File: src/rtl/skinny_inv_superbox32_dom1.sv
// Inverse SKINNY-128 superbox on one column: inverse MixColumns, key add, then four inverse
// S-boxes, first-order DOM masked over two shares with one nonlinear layer per cycle.
module skinny_inv_superbox32_dom1 (
   input  logic        clk,
   input  logic        rst,
   input  logic [31:0] si0,
   input  logic [31:0] si1,
   input  logic [15:0] k0,
   input  logic [15:0] k1,
   input  logic [31:0] r,
   input  logic        in_valid,
   output logic        in_ready,
   output logic [31:0] so0,
   output logic [31:0] so1,
   output logic        out_valid,
   input  logic        out_ready
);

   localparam logic [2:0] StIdle = 3'd0;
   localparam logic [2:0] StL1   = 3'd1;
   localparam logic [2:0] StL2   = 3'd2;
   localparam logic [2:0] StL3   = 3'd3;
   localparam logic [2:0] StL4   = 3'd4;
   localparam logic [2:0] StDone = 3'd5;

   logic [2:0]  state_q, state_d;
   logic [31:0] s0_q, s1_q, rnd_q;

   // Per layer: linear state of each share, DOM inner products and refreshed cross terms.
   logic [31:0] lin0_q [4];
   logic [31:0] lin1_q [4];
   logic [7:0]  inr0_q [4];
   logic [7:0]  inr1_q [4];
   logic [7:0]  crs0_q [4];
   logic [7:0]  crs1_q [4];

   logic [31:0] x0 [4];
   logic [31:0] x1 [4];
   logic [31:0] y0 [4];
   logic [31:0] y1 [4];
   logic [7:0]  ga0 [4];
   logic [7:0]  gb0 [4];
   logic [7:0]  ga1 [4];
   logic [7:0]  gb1 [4];
   logic [3:0]  layer_en;
   logic        accept;

   function automatic logic [31:0] inv_mix_col(input logic [31:0] m);
      logic [31:0] a;
      a[31:24] = m[23:16];
      a[23:16] = m[15:8] ^ m[7:0] ^ m[23:16];
      a[15:8]  = m[7:0] ^ m[23:16];
      a[7:0]   = m[31:24] ^ m[7:0];
      return a;
   endfunction

   function automatic logic [31:0] swap_bits(input logic [31:0] x);
      return (x & 32'hF9F9_F9F9) | ((x >> 1) & 32'h0202_0202) | ((x << 1) & 32'h0404_0404);
   endfunction

   function automatic logic [31:0] perm_inv(input logic [31:0] x);
      return ((x & 32'h0808_0808) << 1) | ((x & 32'h3232_3232) << 2)
           | ((x & 32'h0101_0101) << 5) | ((x & 32'hC0C0_C0C0) >> 5)
           | ((x & 32'h0404_0404) >> 2);
   endfunction

   // Gate 2b targets bit 0 of byte b (inputs bits 3,2); gate 2b+1 targets bit 4 (bits 7,6).
   function automatic logic [7:0] gate_a(input logic [31:0] x);
      logic [7:0] g;
      for (int b = 0; b < 4; b++) begin
         g[2*b]   = x[8*b+3];
         g[2*b+1] = x[8*b+7];
      end
      return g;
   endfunction

   function automatic logic [7:0] gate_b(input logic [31:0] x);
      logic [7:0] g;
      for (int b = 0; b < 4; b++) begin
         g[2*b]   = x[8*b+2];
         g[2*b+1] = x[8*b+6];
      end
      return g;
   endfunction

   function automatic logic [31:0] spread(input logic [7:0] q);
      logic [31:0] e;
      e = '0;
      for (int b = 0; b < 4; b++) begin
         e[8*b]   = q[2*b];
         e[8*b+4] = q[2*b+1];
      end
      return e;
   endfunction

   assign accept    = in_valid & in_ready;
   assign in_ready  = (state_q == StIdle);
   assign out_valid = (state_q == StDone);
   assign layer_en  = {state_q == StL4, state_q == StL3, state_q == StL2, state_q == StL1};
   assign so0       = y0[3];
   assign so1       = y1[3];

   always_comb begin
      for (int l = 0; l < 4; l++) begin
         y0[l] = lin0_q[l] ^ spread(inr0_q[l] ^ crs0_q[l]);
         y1[l] = lin1_q[l] ^ spread(inr1_q[l] ^ crs1_q[l]);
      end
   end

   always_comb begin
      x0[0] = swap_bits(s0_q);
      x1[0] = swap_bits(s1_q);
      for (int l = 1; l < 4; l++) begin
         x0[l] = perm_inv(y0[l-1]);
         x1[l] = perm_inv(y1[l-1]);
      end
   end

   // NOR(a,b) = AND(~a,~b); inverting only share 0 inverts the shared value.
   always_comb begin
      for (int l = 0; l < 4; l++) begin
         ga0[l] = ~gate_a(x0[l]);
         gb0[l] = ~gate_b(x0[l]);
         ga1[l] = gate_a(x1[l]);
         gb1[l] = gate_b(x1[l]);
      end
   end

   always_comb begin
      state_d = state_q;
      case (state_q)
         StIdle:  if (in_valid) state_d = StL1;
         StL1:    state_d = StL2;
         StL2:    state_d = StL3;
         StL3:    state_d = StL4;
         StL4:    state_d = StDone;
         StDone:  if (out_ready) state_d = StIdle;
         default: state_d = StIdle;
      endcase
   end

   always_ff @(posedge clk or posedge rst) begin
      if (rst) begin
         state_q <= StIdle;
         s0_q    <= '0;
         s1_q    <= '0;
         rnd_q   <= '0;
         for (int l = 0; l < 4; l++) begin
            lin0_q[l] <= '0;
            lin1_q[l] <= '0;
            inr0_q[l] <= '0;
            inr1_q[l] <= '0;
            crs0_q[l] <= '0;
            crs1_q[l] <= '0;
         end
      end else begin
         state_q <= state_d;
         if (accept) begin
            s0_q  <= inv_mix_col(si0) ^ {k0, 16'h0000};
            s1_q  <= inv_mix_col(si1) ^ {k1, 16'h0000};
            rnd_q <= r;
         end
         for (int l = 0; l < 4; l++) begin
            if (layer_en[l]) begin
               lin0_q[l] <= x0[l];
               lin1_q[l] <= x1[l];
               inr0_q[l] <= ga0[l] & gb0[l];
               inr1_q[l] <= ga1[l] & gb1[l];
               crs0_q[l] <= (ga0[l] & gb1[l]) ^ rnd_q[8*l +: 8];
               crs1_q[l] <= (ga1[l] & gb0[l]) ^ rnd_q[8*l +: 8];
            end
         end
      end
   end

endmodule

File: config.mk
export PLATFORM = asap7
export DESIGN_NAME = skinny_inv_superbox32_dom1
export DESIGN_NICKNAME = d
export VERILOG_FILES = /design/src/rtl/skinny_inv_superbox32_dom1.sv
export SDC_FILE = /design/constraint.sdc
export NUM_CORES = 1
export LEC_CHECK = 0
export ABC_AREA = 1
export BUFFER_PORTS_ARGS = -buffer_cell BUFx2_ASAP7_75t_R
export CAP_MARGIN = 0
export CORE_MARGIN = 1
export CORE_UTILIZATION = 35
export CORNER = BC
export CTS_CLUSTER_SIZE = 25
export DETAILED_ROUTE_END_ITERATION = 8
export GPL_TIMING_DRIVEN = 1
export HOLD_SLACK_MARGIN = 12.0
export PLACE_DENSITY_LB_ADDON = 0.08
export SYNTH_ARGS = -nofsm -noshare
export SYNTH_HDL_FRONTEND = slang
export SYNTH_SLANG_ARGS = --single-unit
File: constraint.sdc
# times in ps, capacitances in fF
create_clock -name clk -period 1630 [get_ports clk]
set_clock_uncertainty 15 [all_clocks]
set_input_delay 489 -clock clk [delete_from_list [all_inputs] [get_ports clk]]
set_output_delay 489 -clock clk [all_outputs]
set_load 3 [all_outputs]
==> results_dict.tcl, run 1 <==
set metrics [dict create \
    power_density_mw_per_mm2 6120 \
    critPathCaptureType "output port" \
    synth_most_common_cell "DFFASRHQNx1" \
    syn_inst 2191 \
    synth_compound_area_share_pct 17.8 \
    first_global_vias 19000 \
    synthXorXnorAreaFrac_pct 11.4 \
    yosys.area_share.simple_pct 11.6 \
    dr.pass1.iters 4 \
    cts_tree "built" \
    cap_viol_max_count 0 \
    hpwl_mm 5.93 \
    fin_nets 2889 \
    leakage_nw 179 \
    r2r.worst_path.cells 7 \
    fp-row-count 116 \
    startpoint_type "flip-flop" \
    period_share_pct 51.2 \
    clk_pin_slew_ps 15 \
    cts_buffer_depth 3 \
    report.final.slew_viol_count 0 \
    yosysSeqAreaShare_pct 52.5 \
    cts_buffers 28 \
    yosys-top-cells-count "483 x DFFASRHQNx1, 395 x AO21x1, 239 x NOR2x1" \
    wl_per_cell_um 2.71 \
    whs_path_depth 1 \
    rsz0062_at_grt "false" \
    diodes 0 \
    globalRoute.totalOverflow 0 \
    synthArstFlopShare_pct 100 \
    insertion_delay_ps 78 \
    ctsResizeCount 0 \
    postCtsHoldBufs 0 \
    final-seq-area_um2 183 \
    hold_class "reg -> reg" \
    die_area_mm2 0.00113 \
    cts_root_buf "BUFx8" \
    hp-start "lin0_q[34]" \
    initial_utilization_pct 35.3 \
    worstSetupPathType "reg -> out" \
    drt_iter0_markers 557 \
    timing.final.ws_setup_ps 795 \
    grt_max_degree 120 \
    drc_errors 0 \
    area_growth_pct 13.1 \
    yosysTopAreaCellShare_pct 52.5 \
    hold_violations 0 \
    hold_end "lin0_q[0]" \
    drive_above_1_share_pct 20.9 \
    place.port_buffers 197 \
    crit_start "state_q[0]" \
    path_max_fanout 45 \
    setup_viol 0 \
    timing.rr.end "lin1_q[101]" \
    htreeDepth 1 \
    synth_cell_types 28 \
    syn_avg_cell_area_um2 0.159 \
    synthAdderAreaFrac_pct 0 \
    fin_tns_setup_ps 0 \
    grt_first_pass_wirelength_mm 12.1 \
    synth_area_leaders "DFFASRHQNx1 52%, XOR2x2 11%, AO21x1 9.9%" \
    r2r_start "state_q[0]" \
    run_status "completed" \
    num_io_pins 198 \
    worst_ep_arrival_time_ps 331 \
    ant_nets 0 \
    cp.required_ps 1126 \
    ys.flop_type "DFFASRHQNx1" \
    fin_crit_ps 835 \
    fp.dieH_um 33.6 \
    vdd_ir_drop_max_uv 1940 \
    fillerInstances 4838 \
    ff2ff_setup_slack_ps 1032 \
    synth_comb_area_leader "compound AO/OA/AOI/OAI gates" \
    track_usage_pct 8.73 \
    avgViaCountPerCell 6.96 \
    die_w_um 33.6 \
    worst_pin_slew_ps 251 \
    place_congestion 0.558 \
    synth_area_leader_cell "DFFASRHQNx1" \
    preCtsSetupSlack_ps 811 \
    fmaxAchievable_mhz 1200 \
    dr_total_vias 21400 \
    yosysWarnings 1 \
    postCtsSetupRepairBufs 0 \
    core_um2 988 \
    ys_ff_latch 483 \
    wirelength_mm 8.30 \
    clkSinkCount 483 \
    multiInputGateArea_um2 143 \
    slew_headroom_pct 21.6 \
    netlist_area_um2 349 \
]
flip-flops by register name, summed over array words and instances, names as in the netlist:
register  flops
inr0_q       32
crs1_q       32
lin1_q      128
s0_q         32
lin0_q      128
s1_q         32
inr1_q       32
rnd_q        32
state_q       3
crs0_q       32
layout by cell type (no fill, tap or decap), types with 29 or more instances in the layout:
cell type	count
AO21x1	395
NAND2x1	83
BUFx16f	29
OAI21x1	90
INVx1	217
AO22x1	48
NOR2x1	238
AOI21x1	53
DFFASRHQNx1	483
TIEHIx1	483
AND3x1	88
BUFx2	201
XOR2x2	236
power breakdown:
part | total [mW] | switching (mW) | internal, mW
Combinational | 1.15 | 0.583 | 0.563
Clock | 0.356 | 0.164 | 0.193
Sequential | 0.911 | 0.192 | 0.719
Total | 2.41 | 0.938 | 1.48
logic make-up after synthesis:
family                 count (synthesis)
AO/OA/AOI/OAI                        620
flip-flops                           483
AND/OR/NAND/NOR                      450
buffers and inverters                389
XOR/XNOR                             248
other                                  1
how the worst max path moves through the flow:
stage	end	slack [ps]
global route	out_valid	778
global placement	lin0_q[66]	820
detailed placement	lin1_q[91]	811
CTS	out_valid	791
finish	out_valid	795
floorplan	crs0_q[0]	197
final cells by class:
class	instances	share of cell area, %
sequential	483	46.4
multi-input combinational	1318	36.2
tie	483	5.35
timing repair buffer	217	4.32
clock buffer	43	2.81
inverter	226	2.56
tap	291	2.15
clock inverter	7	0.266
worst max-delay path, stage by stage, from the launching register on:
cell	delay (ps)
DFFASRHQNx1	112
INVx3	73
AND3x1	33
BUFx2	19
metal layers:
metal | routed length [µm] | global-route usage (%) | vias to the layer above
M1 | - | - | 7652
M4 | 489 | 1.50 | 93
M3 | 3850 | 16.7 | 904
M2 | 3840 | 23.8 | 12700
M6 | 0 | 0 | 0
M5 | 120 | 0.903 | 0
M7 | 0 | 0 | -
through the flow:
stage / hold slack [ps] / cells / power [mW] / area [µm²] / util (%)
finish: 19.4 / 3068 / 2.41 / 395 / 40.0
global route: 19.9 / 3068 / 2.50 / 395 / 40.0
CTS: 18.6 / 3066 / 2.43 / 394 / 39.9
detailed placement: 23.1 / 3016 / 2.07 / 382 / 38.7
global placement: 23.1 / 3015 / 2.07 / 382 / 38.6
floorplan: 21.8 / 2673 / 1.92 / 370 / -
No activity file was read; power rests on OpenSTA's default activity.
==> inputs of run 2 (changes only) <==
==> constraint.sdc (replaced) <==
# times in ps, capacitances in fF
create_clock -name clk -period 710 [get_ports clk]
set_clock_uncertainty 15 [all_clocks]
set_input_delay 213 -clock clk [delete_from_list [all_inputs] [get_ports clk]]
set_output_delay 213 -clock clk [all_outputs]
set_load 3 [all_outputs]
==> results_dict.tcl, run 2 (synthesis results as in run 1) <==
set metrics [dict create \
    drc_errors 0 \
    drive_above_1_share_pct 21.0 \
    diodes 0 \
    period_share_pct 78.1 \
    globalRoute.totalOverflow 0 \
    place.port_buffers 197 \
    fmaxAchievable_mhz 1800 \
    wirelength_mm 8.27 \
    place_congestion 0.568 \
    hpwl_mm 6.01 \
    track_usage_pct 8.72 \
    power_density_mw_per_mm2 14000 \
    top_regs "lin0_q (128), lin1_q (128)" \
    cts_root_buf "BUFx8" \
    avgViaCountPerCell 6.93 \
    clkSinkCount 483 \
    cpMaxStageDelayCell "DFFASRHQNx1" \
    insertion_delay_ps 77 \
    cts_buffer_depth 3 \
    fin_crit_ps 555 \
    m4_usage_pct 1.45 \
    worstSetupPathType "reg -> out" \
    cts_buffers 28 \
    hp-start "lin0_q[70]" \
    rsz0062_at_grt "false" \
    postCtsSetupRepairBufs 0 \
    path_buf_inv 2 \
    cp_slowest_stage_delay_ps 106 \
    ctsResizeCount 0 \
    path_cells "INVx3 > AND3x1 > BUFx2" \
    hold_class "reg -> reg" \
    run_status "completed" \
    path_max_fanout 45 \
    postCtsHoldBufs 0 \
    final_cell_mix "483 x DFFASRHQNx1, 483 x TIEHIx1, 395 x AO21x1, 238 x NOR2x1, 236 x XOR2x2" \
    grt.busiest_layer "M2" \
    fp-row-count 116 \
    wl_per_cell_um 2.69 \
    worst_pin_slew_ps 292 \
    die_area_mm2 0.00113 \
    startpoint_type "flip-flop" \
    slew_headroom_pct 8.84 \
    vdd_ir_drop_max_uv 4480 \
    drt_iter0_markers 552 \
    report.final.slew_viol_count 0 \
    core_um2 988 \
    crit_start "state_q[0]" \
    hold_violations 0 \
    first_global_vias 18900 \
    critPathCaptureType "output port" \
    final-seq-area_um2 183 \
    r2r_start "state_q[0]" \
    path_delay_family "flip-flops" \
    fin_nets 2892 \
    num_io_pins 198 \
    finalPower_mw 5.54 \
    clk_pin_slew_ps 16 \
    fillerInstances 4849 \
    setup_viol 0 \
    area_growth_pct 13.0 \
    dr.pass1.iters 4 \
    grt_max_degree 123 \
    timing.final.ws_setup_ps 155 \
    grt_first_pass_wirelength_mm 12.1 \
    cap_viol_max_count 0 \
    cp.required_ps 482 \
    leakage_nw 179 \
    initial_utilization_pct 35.3 \
    final_core_util_pct 39.9 \
    fin_tns_setup_ps 0 \
    die_w_um 33.6 \
    multiInputGateArea_um2 143 \
    cts_tree "built" \
    worst_ep_arrival_time_ps 327 \
    ant_nets 0 \
    preCtsSetupSlack_ps 226 \
    grt_use_m3_pct 16.5 \
    fp.dieH_um 33.6 \
    grt_use_m2_pct 23.8 \
    dr_total_vias 21300 \
    htreeDepth 1 \
]
==> run 2: cell types whose count changed in the layout (fill, tap and decap cells not counted), sizes merged <==
cell     before  now
BUF         260  261
CKINVDC       2    1
INV         231  235
==> run 2: worst paths after layout <==
kind | end | slack (ps) | depth (start not counted)
worst max-delay path | out_valid | 155 | 3
worst min-delay path | lin0_q[33] | 19 | 1
worst max register to register | lin1_q[49] | 204 | 6
worst min register to register | lin0_q[33] | 19 | 1
max in group asynchronous | lin1_q[119] | 370 | 3
min in group asynchronous | lin0_q[14] | 130 | 2
==> run 2: area by class of cell <==
class	count	area share, %
flip-flops and latches	483	46.4
multi-input cells	1318	36.2
tie cells	483	5.36
repair buffers	220	4.30
clock buffers	41	2.75
inverters	226	2.57
well taps	291	2.15
clock inverters	10	0.266
==> run 2: metal layers <==
layer  routed length (µm)  share of wire [%]  vias up
M5                    150                1.8        0
M1                      -                  -     7659
M6                      0                  0        0
M4                    498                6.0      100
M3                   3820                 46      940
M7                      0                  0        -
M2                   3800                 46    12600
==> run 2: per-stage QoR <==
| step | hold slack [ps] | cell area, µm² | std cells |
|---|---|---|---|
| 3_3_place_gp | 23.3 | 383 | 3021 |
| 3_5_place_dp | 23.1 | 383 | 3021 |
| 5_1_grt | 20.3 | 394 | 3072 |
| 2_1_floorplan | 21.8 | 370 | 2673 |
| 6_report | 18.7 | 394 | 3072 |
| 4_1_cts | 17.1 | 394 | 3072 |
==> run 2: where the power goes <==
group	switching, mW	leakage (nW)	internal [mW]
registers	0.439	54.4	1.65
logic	1.34	113	1.29
clock network	0.382	11.4	0.439
total	2.16	179	3.38
==> run 2: worst reg2reg max path, delay by kind of cell, from the launching register on <==
| family | cells | stage delay (ps) |
|---|---|---|
| buffers and inverters | 3 | 226 |
| AND/OR/NAND/NOR | 2 | 133 |
| flip-flops | 1 | 106 |
| AO/OA/AOI/OAI | 1 | 13 |
==> inputs of run 3 (changes only) <==
==> constraint.sdc (replaced) <==
# times in ps, capacitances in fF
create_clock -name clk -period 480 [get_ports clk]
set_clock_uncertainty 15 [all_clocks]
set_input_delay 144 -clock clk [delete_from_list [all_inputs] [get_ports clk]]
set_output_delay 144 -clock clk [all_outputs]
set_load 3 [all_outputs]
==> results_dict.tcl, run 3 (synthesis results as in run 1) <==
set metrics [dict create \
    startpoint_type "flip-flop" \
    ctsResizeCount 0 \
    hold_ws_ps 17.0 \
    grt_first_pass_wirelength_mm 12.3 \
    multiInputGateArea_um2 143 \
    cts_tree "built" \
    wl_m2_mm 3.91 \
    postCtsSetupRepairBufs 0 \
    cts_root_buf "BUFx8" \
    first_global_vias 18900 \
    track_usage_pct 8.82 \
    power_density_mw_per_mm2 20800 \
    postCtsHoldBufs 0 \
    cp.required_ps 321 \
    dr.pass1.iters 4 \
    cts_buffer_depth 3 \
    final-seq-area_um2 183 \
    clkSinkCount 483 \
    run_status "finished with violations" \
    fp.dieH_um 33.6 \
    setup_viol 0 \
    place_congestion 0.557 \
    slew_headroom_pct -2.27 \
    worst_pin_slew_ps 327 \
    core_um2 988 \
    pwr-share-comb_pct 47.7 \
    clk_pin_slew_ps 20 \
    violations "max-slew violations" \
    cpMaxStageDelayCell "DFFASRHQNx1" \
    p_switching_mw 3.21 \
    report.final.slew_viol_count 18 \
    cap_viol_max_count 0 \
    stdcell_count 3081 \
    hold_violations 0 \
    rsz0062_at_grt "false" \
    num_io_pins 198 \
    grt_max_degree 109 \
    htreeDepth 1 \
    initial_utilization_pct 35.3 \
    fin_tns_setup_ps 0 \
    p_int_mw 5.00 \
    path_cells "NAND2x2 > NOR2x2 > BUFx2" \
    pwr-share-clk_pct 14.6 \
    leakage_nw 180 \
    drive_above_1_share_pct 21.3 \
    hold_class "reg -> reg" \
    die_area_mm2 0.00113 \
    dr_total_vias 21300 \
    drt_iter0_markers 543 \
    final_cell_mix "483 x DFFASRHQNx1, 483 x TIEHIx1, 395 x AO21x1, 238 x NOR2x1, 236 x XOR2x2" \
    period_share_pct 83.6 \
    sw_frac_of_total_pct 39.1 \
    place.port_buffers 197 \
    avgViaCountPerCell 6.91 \
    worst_ep_arrival_time_ps 242 \
    wirelength_mm 8.41 \
    die_w_um 33.6 \
    cp_slowest_stage_delay_ps 64 \
    power_frac_seq_pct 37.6 \
    cts_buffers 28 \
    critPathCaptureType "output port" \
    drc_errors 0 \
    diodes 0 \
    fp-row-count 116 \
    fin_crit_ps 401 \
    vdd_ir_drop_max_uv 6250 \
    path_max_fanout 18 \
    fillerInstances 4874 \
    wl_m4_um 477 \
    ant_nets 0 \
    dp_cells 3033 \
    globalRoute.totalOverflow 0 \
    dr_wl_m3_mm 3.87 \
    top_regs "lin0_q (128), lin1_q (128)" \
    hpwl_mm 6.16 \
    worstSetupPathType "reg -> out" \
    area_growth_pct 13.3 \
    insertion_delay_ps 80 \
    wl_per_cell_um 2.73 \
    fin_nets 2904 \
    fmaxAchievable_mhz 2490 \
]
## run 3: per-layer routing
layer | vias to the layer above | GRT usage, % | part of all wire, %
M5 | 0 | 1.02 | 1.7
M4 | 99 | 1.43 | 5.7
M2 | 12600 | 24.0 | 47
M7 | - | 0 | 0
M3 | 923 | 16.8 | 46
M1 | 7680 | - | -
M6 | 0 | 0 | 0
## run 3: critical path, delay by kind of cell (launching register included)
kind | cells | cell delay [ps]
DFF | 1 | 64
and+or+nand+nor | 2 | 48
buffers and inverters | 1 | 33
## run 3: worst paths after layout
check / startpoint / end / slack [ps] / depth (start not counted)
setup / recovery: state_q[0] / in_ready / 79 / 3
hold / removal: lin0_q[50] / lin0_q[16] / 17 / 1
setup reg to reg: state_q[2] / inr0_q[9] / 163 / 5
hold reg to reg: lin0_q[50] / lin0_q[16] / 17 / 1
max in group asynchronous: rst / rnd_q[5] / 248 / 3
min in group asynchronous: rst / lin1_q[6] / 60 / 2
## run 3: final cells by class
type	count	share of cell area, %
sequential	483	46.3
multi-input combinational	1318	36.1
tie	483	5.34
timing repair buffer	232	4.58
clock buffer	37	2.65
inverter	226	2.58
tap	291	2.15
clock inverter	11	0.313
## run 3: power groups by stage
stage	clock [mW]	sequential, mW	combinational, mW
after floorplan	0	2.99	3.48
final	1.20	3.09	3.92
after global placement	0	3.13	3.91
after CTS	1.22	3.10	3.94
after global routing	1.26	3.14	4.10
after detailed placement	0	3.13	3.93
## run 3: stage by stage
| step | worst slack, ps | instance area, µm² | utilization (%) | total power [mW] |
|---|---|---|---|---|
| 6_report | 78.9 | 395 | 40.0 | 8.21 |
| 5_1_grt | 69.1 | 395 | 40.0 | 8.50 |
| 4_1_cts | 79.1 | 395 | 40.0 | 8.26 |
| 3_5_place_dp | 165 | 384 | 38.9 | 7.06 |
| 3_3_place_gp | 164 | 384 | 38.9 | 7.04 |
| 2_1_floorplan | 16.3 | 370 | - | 6.47 |
